### config.mk
export PLATFORM = asap7
export DESIGN_NAME = arm_hazard_scoreboard_flat
export DESIGN_NICKNAME = d
export VERILOG_FILES = /design/src/rtl/arm_hazard_scoreboard_if.sv /design/src/rtl/arm_hazard_scoreboard.sv /design/src/flat_wrapper.sv
export SDC_FILE = /design/constraint.sdc
export NUM_CORES = 1
export LEC_CHECK = 0
export ABC_AREA = 1
export BUFFER_PORTS_ARGS = -buffer_cell BUFx2_ASAP7_75t_R
export CAP_MARGIN = 5
export CORE_ASPECT_RATIO = 1.25
export CORE_MARGIN = 1.2
export CORE_UTILIZATION = 58
export CORNER = TC
export CTS_BUF_LIST = BUFx8_ASAP7_75t_R
export DETAILED_ROUTE_END_ITERATION = 10
export PLACE_DENSITY = 0.85
export SYNTH_ARGS = -nofsm -noshare
export SYNTH_HDL_FRONTEND = slang
export SYNTH_SLANG_ARGS = --single-unit
### constraint.sdc
# times in ps, capacitances in fF
create_clock -name clk -period 429 [get_ports clk]
set_input_delay 107.25 -clock clk [delete_from_list [all_inputs] [get_ports clk]]
set_output_delay 107.25 -clock clk [all_outputs]
set_load 1 [all_outputs]
### src/rtl/arm_hazard_scoreboard_if.sv
// Hazard-scoreboard port bundle: ID-stage instruction fields and branch input in,
// pipeline control and EXE forwarding selects out.
interface arm_hazard_scoreboard_if #(
    parameter int REG_AW = 4,
    parameter int SEL_W  = 2,
    parameter int CNT_W  = 16
);
    logic              id_valid;
    logic [REG_AW-1:0] id_src1;
    logic [REG_AW-1:0] id_src2;
    logic              id_two_src;
    logic              id_wb_en;
    logic              id_mem_r_en;
    logic [REG_AW-1:0] id_dest;
    logic              branch_taken;
    logic              freeze;
    logic              flush_if;
    logic              bubble_id;
    logic              hazard;
    logic [SEL_W-1:0]  fwd_sel_a;
    logic [SEL_W-1:0]  fwd_sel_b;
    logic [CNT_W-1:0]  stall_count;

    modport master (
        output id_valid, id_src1, id_src2, id_two_src, id_wb_en, id_mem_r_en, id_dest,
               branch_taken,
        input  freeze, flush_if, bubble_id, hazard, fwd_sel_a, fwd_sel_b, stall_count
    );

    modport slave (
        input  id_valid, id_src1, id_src2, id_two_src, id_wb_en, id_mem_r_en, id_dest,
               branch_taken,
        output freeze, flush_if, bubble_id, hazard, fwd_sel_a, fwd_sel_b, stall_count
    );
endinterface

### src/rtl/arm_hazard_scoreboard.sv
// Hazard and forwarding controller: a DEPTH-entry shift scoreboard of instructions past ID
// drives freeze/flush/bubble, load-use or RAW stalls, and EXE operand forwarding selects.
module arm_hazard_scoreboard #(
    parameter int REG_AW = 4,
    parameter int DEPTH  = 3,
    parameter int FWD_EN = 0,
    parameter int SEL_W  = $clog2(DEPTH),
    parameter int CNT_W  = 16
) (
    input logic                    clk,
    input logic                    rst,
    arm_hazard_scoreboard_if.slave sb
);

    generate
        if (DEPTH < 3 || DEPTH > 6) begin : g_bad_depth
            $error("arm_hazard_scoreboard: DEPTH must be in 3..6");
        end
    endgenerate

    typedef struct packed {
        logic              valid;
        logic              wb_en;
        logic              mem_r;
        logic [REG_AW-1:0] dest;
        logic [REG_AW-1:0] src1;
        logic [REG_AW-1:0] src2;
        logic              two_src;
    } entry_t;

    entry_t           ent_q [DEPTH];
    entry_t           ent_d [DEPTH];
    logic [CNT_W-1:0] cnt_q;
    logic [CNT_W-1:0] cnt_d;
    logic             raw;
    logic             haz;
    logic             br;
    logic [SEL_W-1:0] sel_a;
    logic [SEL_W-1:0] sel_b;

    function automatic logic reg_match(input entry_t e, input logic [REG_AW-1:0] r);
        return e.valid & e.wb_en & (e.dest == r);
    endfunction

    function automatic logic src_hit(input entry_t e, input logic [REG_AW-1:0] s1,
                                     input logic [REG_AW-1:0] s2, input logic two);
        return reg_match(e, s1) | (two & reg_match(e, s2));
    endfunction

    assign br = sb.branch_taken;

    // The WB entry never counts: the register file writes it on the opposite edge.
    always_comb begin
        raw = 1'b0;
        if (FWD_EN != 0) begin
            raw = ent_q[0].mem_r & src_hit(ent_q[0], sb.id_src1, sb.id_src2, sb.id_two_src);
        end else begin
            for (int k = 0; k < DEPTH - 1; k++) begin
                raw = raw | src_hit(ent_q[k], sb.id_src1, sb.id_src2, sb.id_two_src);
            end
        end
        haz = sb.id_valid & raw & ~br;
    end

    always_comb begin
        ent_d[0].valid   = sb.id_valid & ~haz & ~br;
        ent_d[0].wb_en   = sb.id_wb_en;
        ent_d[0].mem_r   = sb.id_mem_r_en;
        ent_d[0].dest    = sb.id_dest;
        ent_d[0].src1    = sb.id_src1;
        ent_d[0].src2    = sb.id_src2;
        ent_d[0].two_src = sb.id_two_src;
        for (int k = 1; k < DEPTH; k++) begin
            ent_d[k] = ent_q[k-1];
        end
        cnt_d = cnt_q;
        if (haz && (cnt_q != '1)) begin
            cnt_d = cnt_q + CNT_W'(1);
        end
    end

    // Scan from the oldest entry down so the nearest producer overwrites the select last.
    always_comb begin
        sel_a = '0;
        sel_b = '0;
        if ((FWD_EN != 0) && ent_q[0].valid) begin
            for (int k = DEPTH - 1; k >= 1; k--) begin
                if (reg_match(ent_q[k], ent_q[0].src1)) begin
                    sel_a = SEL_W'(k);
                end
                if (ent_q[0].two_src && reg_match(ent_q[k], ent_q[0].src2)) begin
                    sel_b = SEL_W'(k);
                end
            end
        end
    end

    always_ff @(posedge clk) begin
        if (rst) begin
            for (int k = 0; k < DEPTH; k++) begin
                ent_q[k].valid <= 1'b0;
            end
            cnt_q <= '0;
        end else begin
            ent_q <= ent_d;
            cnt_q <= cnt_d;
        end
    end

    assign sb.freeze      = haz;
    assign sb.hazard      = haz;
    assign sb.bubble_id   = haz | br;
    assign sb.flush_if    = br;
    assign sb.fwd_sel_a   = sel_a;
    assign sb.fwd_sel_b   = sel_b;
    assign sb.stall_count = cnt_q;

endmodule

### src/flat_wrapper.sv
// flat-port wrapper written by rule: the top's interface ports become plain ports
module arm_hazard_scoreboard_flat 
#(
    parameter int REG_AW = 4,
    parameter int DEPTH  = 3,
    parameter int FWD_EN = 0,
    parameter int SEL_W  = $clog2(DEPTH),
    parameter int CNT_W  = 16
)
  (clk, rst, sb_id_valid, sb_id_src1, sb_id_src2, sb_id_two_src, sb_id_wb_en, sb_id_mem_r_en, sb_id_dest, sb_branch_taken, sb_freeze, sb_flush_if, sb_bubble_id, sb_hazard, sb_fwd_sel_a, sb_fwd_sel_b, sb_stall_count);
  arm_hazard_scoreboard_if #(.REG_AW(REG_AW), .SEL_W(SEL_W), .CNT_W(CNT_W)) sb_i ();
  input logic clk;
  input logic rst;
  input wire logic [$bits(sb_i.id_valid)-1:0] sb_id_valid;
  input wire logic [$bits(sb_i.id_src1)-1:0] sb_id_src1;
  input wire logic [$bits(sb_i.id_src2)-1:0] sb_id_src2;
  input wire logic [$bits(sb_i.id_two_src)-1:0] sb_id_two_src;
  input wire logic [$bits(sb_i.id_wb_en)-1:0] sb_id_wb_en;
  input wire logic [$bits(sb_i.id_mem_r_en)-1:0] sb_id_mem_r_en;
  input wire logic [$bits(sb_i.id_dest)-1:0] sb_id_dest;
  input wire logic [$bits(sb_i.branch_taken)-1:0] sb_branch_taken;
  output wire logic [$bits(sb_i.freeze)-1:0] sb_freeze;
  output wire logic [$bits(sb_i.flush_if)-1:0] sb_flush_if;
  output wire logic [$bits(sb_i.bubble_id)-1:0] sb_bubble_id;
  output wire logic [$bits(sb_i.hazard)-1:0] sb_hazard;
  output wire logic [$bits(sb_i.fwd_sel_a)-1:0] sb_fwd_sel_a;
  output wire logic [$bits(sb_i.fwd_sel_b)-1:0] sb_fwd_sel_b;
  output wire logic [$bits(sb_i.stall_count)-1:0] sb_stall_count;
  assign sb_i.id_valid = sb_id_valid;
  assign sb_i.id_src1 = sb_id_src1;
  assign sb_i.id_src2 = sb_id_src2;
  assign sb_i.id_two_src = sb_id_two_src;
  assign sb_i.id_wb_en = sb_id_wb_en;
  assign sb_i.id_mem_r_en = sb_id_mem_r_en;
  assign sb_i.id_dest = sb_id_dest;
  assign sb_i.branch_taken = sb_branch_taken;
  assign sb_freeze = sb_i.freeze;
  assign sb_flush_if = sb_i.flush_if;
  assign sb_bubble_id = sb_i.bubble_id;
  assign sb_hazard = sb_i.hazard;
  assign sb_fwd_sel_a = sb_i.fwd_sel_a;
  assign sb_fwd_sel_b = sb_i.fwd_sel_b;
  assign sb_stall_count = sb_i.stall_count;
  arm_hazard_scoreboard #(.REG_AW(REG_AW), .DEPTH(DEPTH), .FWD_EN(FWD_EN), .SEL_W(SEL_W), .CNT_W(CNT_W)) u_core (.clk(clk), .rst(rst), .sb(sb_i));
endmodule
# Word-level counts from Yosys, hierarchy flattened
# Index checks and enable logic that the tools add are counted.
# word_totals
register_bits	28
out_inout_bits	24
input_bits	19
elab_cells	32
# classes
reduce_logical	1
bitwise_logic	18
addsub	1
n_eq_ne	5
# ops
operator	n
$add 16x1->16 const B	1
$eq 4x4->1	4
$ne 16x16->1 const B	1
$and 1x1->1	12
$or 1x1->1	4
$not 1->1	2
$logic_and 1x1->1	1

# Depth between registers and ports, before layout
# Gate-level depths: netlist of run 1.
# depth
word_depth	10
depth_mapped	10
mapped_depth_nobuf	9

# Worst setup path before layout of run 1
# No wires, ideal clock.
# synth_timing
path_type	input-to-output
startpoint	in sb_id_src2[0]
endpoint	out sb_hazard
arrival_ps	286.9
cell_stages	8
n_path_buf	2
t_required_ps	321.8
setup_slack_ps	34.9
path_cell_list	XNOR2x2 > NOR2x1 > INVx1 > NOR2x1 > OAI21x1 > AOI21x1 > BUFx6f > BUFx2
# synth_between
elab_chain_cells	7
elab_cells_between_ends	11
cone_classes	2 x eq/ne; 9 x bitwise
# synth_rtl
element	line_no	source
start, declared	flat_wrapper.sv:16	input wire logic [$bits(sb_i.id_src2)-1:0] sb_id_src2;
$eq 4x4->1	arm_hazard_scoreboard.sv:42	return e.valid & e.wb_en & (e.dest == r);
$and 1x1->1	arm_hazard_scoreboard.sv:42	
$and 1x1->1	arm_hazard_scoreboard.sv:47	return reg_match(e, s1) | (two & reg_match(e, s2));
$or 1x1->1	arm_hazard_scoreboard.sv:47	
$or 1x1->1 (*)	arm_hazard_scoreboard.sv:59	raw = raw | src_hit(ent_q[k], sb.id_src1, sb.id_src2, sb.id_two_src);
$and 1x1->1 (*) (2 in a row)	arm_hazard_scoreboard.sv:62	haz = sb.id_valid & raw & ~br;
end, declared	flat_wrapper.sv:25	output wire logic [$bits(sb_i.hazard)-1:0] sb_hazard;
# Every way passes the cells marked *; elsewhere a longest branch is shown, timed or not.

# Final worst setup path of run 1
# layout_timing
startpoint	reg u_core.ent_q (netlist bit u_core.ent_d[26])
endpoint	out sb_hazard
# layout_between
elab_chain_cells	7
elab_cells_between_ends	9
cone_classes	2 x eq/ne; 7 x bitwise
# layout_rtl
element	line_no	source
start, declared	arm_hazard_scoreboard.sv:31	entry_t ent_q [DEPTH];
start signal, assigned	arm_hazard_scoreboard.sv:105	ent_q <= ent_d;
$eq 4x4->1	arm_hazard_scoreboard.sv:42	
$and 1x1->1	arm_hazard_scoreboard.sv:42	
$and 1x1->1	arm_hazard_scoreboard.sv:47	
$or 1x1->1 (*)	arm_hazard_scoreboard.sv:47	
$or 1x1->1 (*)	arm_hazard_scoreboard.sv:59	
$and 1x1->1 (*) (2 in a row)	arm_hazard_scoreboard.sv:62	
# Marks and branches as above.

==> results by group, run 1 <==
Setup path
  • R2r startpoint: u_core.sb.stall_count[0]
  • Arr. time, crit path: 271 ps
  • Critical path buffers and inverters: 2
  • Crit path kind: flop to output pin
  • CP startpoint: u_core.ent_d[26]
  • CP Max Fanout: 5
  • Critical path, cell by cell: XNOR2x1, NOR2x1, NAND2x1, INVx1, OAI21x1, AOI21x1, BUFx2
  • Startpoint Class: flop
  • CP required: 322 ps
  • Delay-heaviest family, CP: flip-flops
  • Setup crit end kind: output pin
  • Worst Setup EP: sb_hazard
  • Worst r2r path cells: 9
  • Worst r2r dst: u_core.sb.stall_count[8]
  • Stages on the worst setup path: 7
  • R2r setup slk: 134 ps
  • Largest stage delay on the critical path: 80 ps
  • Worst path slowest cell: DFFHQNx1

Die
  • # IOs: 43
  • Die area: 92.1 sq um
  • Site Rows: 29
  • Die height: 10.4 microns
  • Die width: 8.83 microns
  • Core box area: 49.9 sq um
  • Starting Density: 60.0%

CTS
  • Clock sinks: 28
  • CTS root buffer: BUFx8
  • CTS-repair resized insts: 0
  • Postcts setup bufs: 0
  • TritonCTS clock tree: done
  • Clock slew at reported path FFs: 18 ps
  • Worst-Skew Late Latency: 47 ps
  • TritonCTS Buffers: 3
  • CTS H-tree lvls: 1
  • Hold_buf cts: 0
  • Clock Tree Buf Depth: 2

Yosys
  • #FFs+latches synth: 28
  • Synth Instances: 226
  • Netlist cell types: 28
  • Ys flop type: DFFHQNx1
  • Post-synthesis async set-or-reset flop share: 0%
  • Area leader, netlist: DFFHQNx1
  • Post-synth top cells: NOR2x1 (32), DFFHQNx1 (28), AOI21x1 (22)
  • Seq/Total Area, Yosys: 27.3%
  • Top-count cell post-synth: NOR2x1
  • YS warnings: 1
  • Syn_area_per_cell: 0.132 sq um
  • Mapped cell area: 29.9 sq um
  • Top cell type's share of synthesized area: 27.3%
  • Synth area leaders: DFFHQNx1 (27%), NOR2x1 (9.4%), NAND3x1 (9.1%)

Hold path
  • HP Start: u_core.ent_d[31]
  • Hold Crit Class: flop to flop

Route
  • Vias per cell: 5.74
  • Wl on M2: about 170 microns
  • Routed Antenna Nets: 0
  • Residual DRC: 0
  • Routed length on M4: 31 microns
  • TritonRoute pass-1 iters: 2
  • WL final: 459 microns
  • M3 WL: 228 microns
  • Vias: roughly 1800
  • Starting DRC count in detailed routing: 31
  • DR WL/cell: 1.45 microns
  • Max Used Layer: M5

Placed design
  • Buffers on Ports: 37
  • DP Wirelength: between 300 and 400 microns
  • Placed cells: roughly 310
  • Gpl congestion: 0.533

Timing
  • RSZ-0062 raised after global routing: no
  • Tcrit/Tclk final: 88.2%
  • Rel. slew slack: between 60% and 70%
  • Setup violators final: 0
  • F_max: 2640 MHz
  • Final Hold Vio Count: 0
  • Max Slew Vio Count: 0
  • Worst slew pin tran: 121 ps
  • Min Tclk post-route: 379 ps
  • Hold slack: slightly below 60 ps
  • Final setup TNS: 0 ps
  • Worst Skew: 2.42 ps

Global routing
  • Via count of the first global-routing pass: 1836
  • Global Route Usage Sum: under 10%
  • First-pass GRT wire length: 784 microns
  • Pin count of the biggest net entering global routing: 23
  • Total grt overflow: 0

Pwr
  • PD cells: approximately 5000 nW/um^2
  • Leak Pwr: 28.7 nW
  • Peak supply drop: 1.85 mV

Finish
  • # fillers: 299
  • Share of layout cells above drive strength 1: 37.1%
  • Non-Filler Instances: 317
  • Final Net Count: 279
  • Area grow syn2layout: 13.4%
  • N_diodes: 0

Outcome
  • Status: finished clean

Run
  • Max-cap violations: 0
-- placed cells by master (no fill, tap or decap), drive strengths merged, types with 8 or more instances in the layout --
cell | synthesis | final
NAND3 | 18 | 18
INV | 30 | 30
NOR2 | 33 | 33
AOI21 | 22 | 22
XNOR2 | 14 | 14
AND2 | 8 | 8
OAI21 | 16 | 16
NAND2 | 12 | 12
DFFHQN | 28 | 28
BUF | 15 | 45
XOR2 | 15 | 15
-- cell type report --
class	instances	area, sq um	share of cell area, %
Sequential cell	28	8.16	24.0
Inverter	30	1.49	4.38
Tie cell	4	0.175	0.515
Clock buffer	4	0.700	2.06
Tap cell	58	1.69	4.98
Timing Repair Buffer	41	3.05	8.97
Multi-Input combinational cell	152	18.7	55.0
-- flip-flops by register name, indices dropped and copies added (netlist names) --
name,count
u_core.ent_d,12
u_core.sb.stall_count,16
-- where the power goes --
| group | switching, mW | internal (mW) |
|---|---|---|
| sequential | 0.00429 | 0.0806 |
| combinational | 0.0143 | 0.0165 |
| clock | 0.0232 | 0.0317 |
-- metrics by stage --
stage | utilization, % | cell area [sq um] | power (mW) | setup WS (ps)
3_5_place_dp | 66.7 | 33.3 | 0.119 | 56.5
4_1_cts | 68.1 | 34.0 | 0.172 | 47.2
3_3_place_gp | 66.7 | 33.3 | 0.118 | 57.5
2_1_floorplan | - | 30.1 | 0.114 | 34.9
6_report | 68.1 | 34.0 | 0.171 | 50.4
5_1_grt | 68.1 | 34.0 | 0.175 | 39.2
-- worst min path at each step --
stage	slack [ps]	to	cells past startpoint
floorplan	55	u_core.ent_d[15]	1
global placement	56	u_core.ent_d[15]	1
detailed placement	59	u_core.ent_d[15]	1
CTS	59	u_core.ent_d[15]	1
global route	61	u_core.ent_d[15]	1
finish	58	u_core.ent_d[15]	1
-- kinds of logic after synthesis --
logic type | after synthesis | share of synthesized area [%]
AND/OR/NAND/NOR | 76 | 29.2
buffers and inverters | 45 | 10.1
AO/OA/AOI/OAI | 47 | 17.5
XOR/XNOR | 29 | 15.7
flip-flops | 28 | 27.3
other | 1 | 0.146
-- layer usage --
| layer | vias up | global-route usage (%) |
|---|---|---|
| M1 | 758 | - |
| M2 | 960 | 13.4 |
| M6 | 0 | 0 |
| M3 | 78 | 13.6 |
| M4 | 24 | 1.66 |
| M7 | - | 0 |
| M5 | 0 | 2.87 |
(Power assumes the default switching activity.)
==> run 2: changes to the inputs <==
--- a/config.mk
+++ b/config.mk
@@ -5,16 +5,15 @@
 export SDC_FILE = /design/constraint.sdc
 export NUM_CORES = 1
 export LEC_CHECK = 0
-export ABC_AREA = 1
 export BUFFER_PORTS_ARGS = -buffer_cell BUFx2_ASAP7_75t_R
 export CAP_MARGIN = 5
 export CORE_ASPECT_RATIO = 1.25
 export CORE_MARGIN = 1.2
-export CORE_UTILIZATION = 58
+export CORE_UTILIZATION = 56
 export CORNER = TC
 export CTS_BUF_LIST = BUFx8_ASAP7_75t_R
 export DETAILED_ROUTE_END_ITERATION = 10
-export PLACE_DENSITY = 0.85
+export PLACE_DENSITY = 0.84
 export SYNTH_ARGS = -nofsm -noshare
 export SYNTH_HDL_FRONTEND = slang
 export SYNTH_SLANG_ARGS = --single-unit
==> run 2 against run 1 <==
Net effect: synthesized cell count down 21%; area after synthesis is 22% lower; hold slack lost 1.1 ps; die area is 15% lower; cell count shrank 16%; wire length is 11% lower; critical endpoint is now sb_freeze; sequential share of layout area increased by 5.6 points; clock skew is 0.055 ps higher.
==> results by group, run 2 <==
Finish
  • Share of layout cells above drive strength 1: 42.5% (+5.5 points)
  • Final Net Count: 234 (-16%)
  • Commonest non-fill, non-tap cells in the layout: BUFx2 (37), DFFHQNx1 (28), INVx1 (24)
  • # fillers: 230 (-23%)
  • N_diodes: 0 (unchanged)
  • Area grow syn2layout: 18.1%
  • Most common cell after layout, fill and taps aside: BUFx2
  • Register Area: 8.16 sq um (unchanged)
  • Core Util, Final: 68.7% (+0.59 points)
  • Max reg flops: 16 (unchanged)
  • Fin area: 27.6 sq um (-19%)
  • Multi-input logic area: 13.1 sq um (-30%)

CTS
  • TritonCTS clock tree: done
  • Clock Tree Buf Depth: 2 (unchanged)
  • CTS H-tree lvls: 1 (unchanged)
  • Worst-Skew Late Latency: 47 ps (about the same)
  • Clock slew at reported path FFs: 19 ps (about the same)
  • Hold_buf cts: 0 (unchanged)
  • Clock sinks: 28 (unchanged)
  • CTS-repair resized insts: 0 (unchanged)
  • CTS root buffer: BUFx8
  • TritonCTS Buffers: 3 (unchanged)
  • Postcts setup bufs: 0 (unchanged)

Timing
  • Setup violators final: 0 (unchanged)
  • Worst slew pin tran: 114 ps (-7.00 ps)
  • Max Slew Vio Count: 0 (unchanged)
  • Tcrit/Tclk final: 93.6% (+5.3 points)
  • Rel. slew slack: 64.4% (+2.2 points)
  • Hold slack: 56.7 ps (-1.06 ps)
  • Min Tclk post-route: 401 ps (+22.9 ps)
  • Final setup TNS: 0 ps (unchanged)
  • RSZ-0062 raised after global routing: no
  • Final Hold Vio Count: 0 (unchanged)
  • F_max: 2490 MHz (-5.7%)
  • Worst Skew: 2.48 ps (+0.0546 ps)

Run
  • Max-cap violations: 0 (unchanged)

Pwr
  • Leak Pwr: 23.9 nW (-17%)
  • Psw: 0.0359 mW (-14%)
  • Peak supply drop: 4.38 mV (+140%)
  • Clock power frac: 33.8% (+1.6 points)
  • Comb pwr share: 15.0% (-3.1 points)
  • Power after layout: 0.163 mW (-4.2%)
  • Switching Fraction: 21.9% (-2.6 points)
  • PD cells: 5930 nW/um^2 (+18%)
  • Internal: 0.128 mW (-0.94%)
  • Reg power frac: 51.2% (+1.4 points)

Die
  • Site Rows: 26 (-10%)
  • # IOs: 43 (unchanged)
  • Die area: 78.7 sq um (-15%)
  • Core box area: 40.2 sq um (-19%)
  • Starting Density: 58.1% (-1.9 points)
  • Die height: 9.62 microns (-7.8%)
  • Die width: 8.18 microns (-7.4%)

Global routing
  • Global Route Usage Sum: 6.52% (about the same)
  • First-pass GRT wire length: 673 microns (-14%)
  • Via count of the first global-routing pass: 1608 (-12%)
  • Total grt overflow: 0 (unchanged)
  • Pin count of the biggest net entering global routing: 24 (+4.3%)

Route
  • Routed length on M4: 29 microns (-6.5%)
  • WL final: 410 microns (-11%)
  • Routed Antenna Nets: 0 (unchanged)
  • DR WL/cell: 1.54 microns (+6.5%)
  • Starting DRC count in detailed routing: 13 (-58%)
  • Vias: 1635 (-10%)
  • TritonRoute pass-1 iters: 2 (unchanged)
  • Residual DRC: 0 (unchanged)
  • Vias per cell: 6.15 (+7.1%)
  • Wl on M2: 157 microns (-8.7%)
  • M3 WL: 200 microns (-12%)

Yosys
  • Post-synth top cells: DFFHQNx1 (28), INVx1 (24), XOR2x2 (16)
  • Mapped cell area: 23.4 sq um (-22%)
  • Post-synthesis async set-or-reset flop share: 0% (unchanged)
  • YS warnings: 1 (unchanged)
  • Synth Instances: 179 (-21%)
  • Syn_area_per_cell: 0.130 sq um (-1.5%)
  • Synth area leaders: DFFHQNx1 (35%), XOR2x2 (11%), AO21x1 (5.2%)
  • Netlist cell types: 34 (+21%)
  • Ys flop type: DFFHQNx1
  • Top-count cell post-synth: DFFHQNx1
  • Seq/Total Area, Yosys: 35.0% (+7.7 points)
  • #FFs+latches synth: 28 (unchanged)
  • Area leader, netlist: DFFHQNx1
  • Top cell type's share of synthesized area: 35.0% (+7.7 points)

Hold path
  • Hold Crit Class: flop to flop

Placed design
  • Gpl congestion: 0.473 (-11%)
  • Placed cell area: 26.9 sq um (-19%)
  • DP Wirelength: 321 microns (-13%)
  • Buffers on Ports: 37 (unchanged)

Setup path
  • CP Max Fanout: 4 (-1)
  • CP required: 322 ps (about the same)
  • Crit path kind: input port to output pin
  • Setup crit end kind: output pin
  • Arr. time, crit path: 294 ps (+23 ps)
  • Startpoint Class: input port

Outcome
  • Status: finished clean
[run 2: changes by cell type after synthesis, moves of 4 or more]
cell | previous run | this run
OA21x2 | 2 | 7
AOI21x1 | 22 | 5
NOR2x1 | 32 | 8
OR3x1 | 0 | 7
AND3x1 | 0 | 8
XNOR2x2 | 11 | 0
OAI21x1 | 16 | 1
INVx2 | 7 | 0
AND5x1 | 0 | 4
AND4x1 | 1 | 5
NAND3x1 | 17 | 1
AO21x1 | 7 | 14
[run 2: cell type report]
cell class	instances	area share, %
multi-input combinational	115	47.5
sequential	28	29.6
timing repair buffer	39	10.4
tap	52	5.50
inverter	24	3.81
clock buffer	4	2.54
tie	4	0.634
[run 2: power groups by stage]
| stage | combinational (mW) | sequential (mW) | clock, mW |
|---|---|---|---|
| floorplan | 0.0203 | 0.0862 | 0 |
| global placement | 0.0244 | 0.0866 | 0 |
| detailed placement | 0.0245 | 0.0866 | 0 |
| CTS | 0.0246 | 0.0839 | 0.0550 |
| global route | 0.0258 | 0.0839 | 0.0575 |
| finish | 0.0245 | 0.0838 | 0.0552 |
[run 2: stage by stage]
stage,setup WS [ps],std cells
after floorplan,28.1,182
after global placement,29.8,262
after detailed placement,29.0,262
after CTS,28.6,266
after global routing,20.8,266
final,27.6,266
[run 2: routing by layer]
metal | global-route usage, % | vias up | share of wire (%)
M7 | 0 | - | 0
M6 | 0 | 0 | 0
M5 | 2.72 | 0 | 5.6
M4 | 1.62 | 25 | 7.1
M3 | 13.6 | 79 | 49
M2 | 13.7 | 864 | 38
M1 | - | 667 | -
[run 2: logic make-up after synthesis]
| family | synth area share, % |
|---|---|
| AO/OA/AOI/OAI | 17.6 |
| buffers and inverters | 8.74 |
| AND/OR/NAND/NOR | 27.5 |
| other | 0.187 |
| flip-flops | 35.0 |
| XOR/XNOR | 11.0 |
[run 2: final timing paths]
check                                                  to                startpoint  slack (ps)  depth (start not counted)
worst max-delay path                            sb_freeze             sb_id_src1[0]          28                          7
worst min-delay path                     u_core.ent_d[15]          u_core.ent_d[31]          57                          1
worst min register to register           u_core.ent_d[15]          u_core.ent_d[31]          57                          1
worst max register to register  u_core.sb.stall_count[12]  u_core.sb.stall_count[4]         102                          6
[run 2: critical path, stage by stage]
cell and delay, ps:
BUFx2 18, XOR2x2 33, AND5x1 43, AOI21x1 20, NAND2x1 26, AND2x2 26
BUFx2 19
==> run 3: changes to the inputs <==
--- a/config.mk
+++ b/config.mk
@@ -9,11 +9,11 @@
 export CAP_MARGIN = 5
 export CORE_ASPECT_RATIO = 1.25
 export CORE_MARGIN = 1.2
-export CORE_UTILIZATION = 56
+export CORE_UTILIZATION = 55
 export CORNER = TC
 export CTS_BUF_LIST = BUFx8_ASAP7_75t_R
 export DETAILED_ROUTE_END_ITERATION = 10
-export PLACE_DENSITY = 0.84
+export PLACE_DENSITY = 0.83
 export SYNTH_ARGS = -nofsm -noshare
 export SYNTH_HDL_FRONTEND = slang
 export SYNTH_SLANG_ARGS = --single-unit
==> run 3 against run 2 <==
Net effect: flip-flop and latch count unchanged; design area unchanged; clock skew up 0.090 ps; register-to-register slack about the same; cell count unchanged; critical path depth unchanged; global-route usage about the same; wire length down 3.2%; highest routed layer unchanged.
==> results by group, run 3 (synthesis gave the netlist of run 2 again) <==
Outcome
  • Status: finished clean

CTS
  • Postcts setup bufs: 0 (unchanged)
  • Worst-Skew Late Latency: 47 ps (about the same)
  • TritonCTS clock tree: done
  • CTS-repair resized insts: 0 (unchanged)
  • Clock sinks: 28 (unchanged)
  • Clock slew at reported path FFs: 18 ps (about the same)
  • TritonCTS Buffers: 3 (unchanged)
  • CTS H-tree lvls: 1 (unchanged)
  • Clock Tree Buf Depth: 2 (unchanged)
  • CTS root buffer: BUFx8
  • Hold_buf cts: 0 (unchanged)

Pwr
  • Switching Fraction: 22.1% (+0.16 points)
  • Leak Pwr: 23.9 nW (unchanged)
  • Internal: 0.128 mW (about the same)
  • Power after layout: 0.164 mW (+0.20%)
  • PD cells: 5940 nW/um^2 (+0.20%)
  • Clock power frac: 33.9% (about the same)
  • Comb pwr share: 14.9% (about the same)
  • Psw: 0.0362 mW (+0.92%)
  • Peak supply drop: 3.16 mV (-28%)
  • Reg power frac: 51.1% (about the same)

Timing
  • F_max: 2510 MHz (+0.59%)
  • Worst setup margin: 29.9 ps (+2.34 ps)
  • Worst Skew: 2.57 ps (+0.0902 ps)
  • Final setup TNS: 0 ps (unchanged)
  • Setup violators final: 0 (unchanged)
  • Worst slew pin tran: 108 ps (-6.34 ps)
  • Min Tclk post-route: 399 ps (-2.34 ps)
  • Final Hold Vio Count: 0 (unchanged)
  • Rel. slew slack: 66.3% (+2.0 points)
  • RSZ-0062 raised after global routing: no
  • Max Slew Vio Count: 0 (unchanged)
  • Tcrit/Tclk final: 93.0% (-0.55 points)

Global routing
  • Total grt overflow: 0 (unchanged)
  • First-pass GRT wire length: 662 microns (-1.6%)
  • Via count of the first global-routing pass: 1570 (-2.4%)
  • Global Route Usage Sum: 6.50% (-0.023 points)
  • Pin count of the biggest net entering global routing: 24 (unchanged)

Route
  • Starting DRC count in detailed routing: 51 (+38)
  • TritonRoute pass-1 iters: 3 (+1)
  • Routed Antenna Nets: 0 (unchanged)
  • Residual DRC: 0 (unchanged)
  • WL final: 397 microns (-3.2%)
  • Vias per cell: 5.96 (-3.0%)
  • Vias: 1586 (-3.0%)
  • DR WL/cell: 1.49 microns (-3.2%)

Die
  • Die width: 8.23 microns (+0.64%)
  • Die height: 9.69 microns (+0.68%)
  • Core box area: 40.6 sq um (+0.94%)
  • Die area: 79.7 sq um (+1.3%)
  • Site Rows: 26 (unchanged)
  • # IOs: 43 (unchanged)
  • Starting Density: 57.6% (-0.54 points)

Finish
  • Commonest non-fill, non-tap cells in the layout: BUFx2 (37), DFFHQNx1 (28), INVx1 (24)
  • N_diodes: 0 (unchanged)
  • Share of layout cells above drive strength 1: 42.5% (unchanged)
  • Most common cell after layout, fill and taps aside: BUFx2
  • Final Net Count: 234 (unchanged)
  • Max reg flops: 16 (unchanged)
  • Area grow syn2layout: 18.1% (unchanged)

Setup path
  • CP required: 322 ps (about the same)
  • CP Max Fanout: 4 (unchanged)
  • R2r setup slk: 103 ps (about the same)
  • Startpoint Class: input port
  • Setup crit end kind: output pin
  • R2r startpoint: u_core.sb.stall_count[4]
  • CP startpoint: sb_id_src1[3]
  • Critical path, cell by cell: BUFx2, XOR2x2, AND5x1, AOI21x1, NAND2x1, AND2x2, BUFx2
  • Arr. time, crit path: 292 ps (-2 ps)
  • Worst path slowest cell: AND5x1
  • Largest stage delay on the critical path: 43 ps (about the same)
  • CP dominant cell by count: BUFx2
  • Crit path kind: input port to output pin

Placed design
  • Place WS: 30.3 ps (+1.34 ps)
  • Buffers on Ports: 37 (unchanged)
  • Gpl congestion: 0.460 (-2.8%)
  • DP Wirelength: 308 microns (-4.0%)

Run
  • Max-cap violations: 0 (unchanged)

Hold path
  • Hold Crit Class: flop to flop
  • HP Start: u_core.ent_d[31]
run 3: cell counts in the layout (fill, tap and decap cells not counted):
No cell type changed its count.
run 3: final timing paths:
path,cells past startpoint,end
worst max-delay path,7,sb_freeze
worst min-delay path,1,u_core.ent_d[15]
worst max register to register,6,u_core.sb.stall_count[12]
worst min register to register,1,u_core.ent_d[15]
run 3: worst max-delay path: cells and delay by family:
family,cells,cell delay [ps]
AO/OA/AOI/OAI,1,20
XOR/XNOR,1,33
buffers and inverters,2,37
AND/OR/NAND/NOR,3,94
run 3: final cells by class:
cell class              count  area [sq um]
well taps                  52          1.52
flip-flops and latches     28          8.16
clock buffers               4         0.700
repair buffers             39          2.87
multi-input cells         115          13.1
fillers                   217          13.0
tie cells                   4         0.175
inverters                  24          1.05
run 3: stage by stage:
stage / cells / area [sq um] / hold slack, ps / utilization (%)
after detailed placement: 262 / 26.9 / 56.6 / 66.3
after floorplan: 182 / 23.5 / 54.9 / -
after CTS: 266 / 27.6 / 57.0 / 68.0
after global routing: 266 / 27.6 / 57.3 / 68.0
after global placement: 262 / 26.9 / 56.2 / 66.3
final: 266 / 27.6 / 56.8 / 68.0
run 3: per-layer routing:
layer / track usage [%] / part of all wire, % / wire length (microns) / vias up
M1: - / - / - / 667
M2: 13.4 / 39 / 153 / 817
M3: 13.0 / 47 / 187 / 75
M4: 1.81 / 6.3 / 25 / 27
M5: 3.47 / 7.3 / 29 / 0
M6: 0 / 0 / 0 / 0
M7: 0 / 0 / 0 / -
run 3: power groups by stage:
stage / logic (mW) / registers [mW] / clock network [mW]
after floorplan: 0.0203 / 0.0862 / 0
after global placement: 0.0243 / 0.0866 / 0
after detailed placement: 0.0245 / 0.0866 / 0
after CTS: 0.0245 / 0.0839 / 0.0558
after global routing: 0.0257 / 0.0839 / 0.0581
final: 0.0245 / 0.0838 / 0.0556
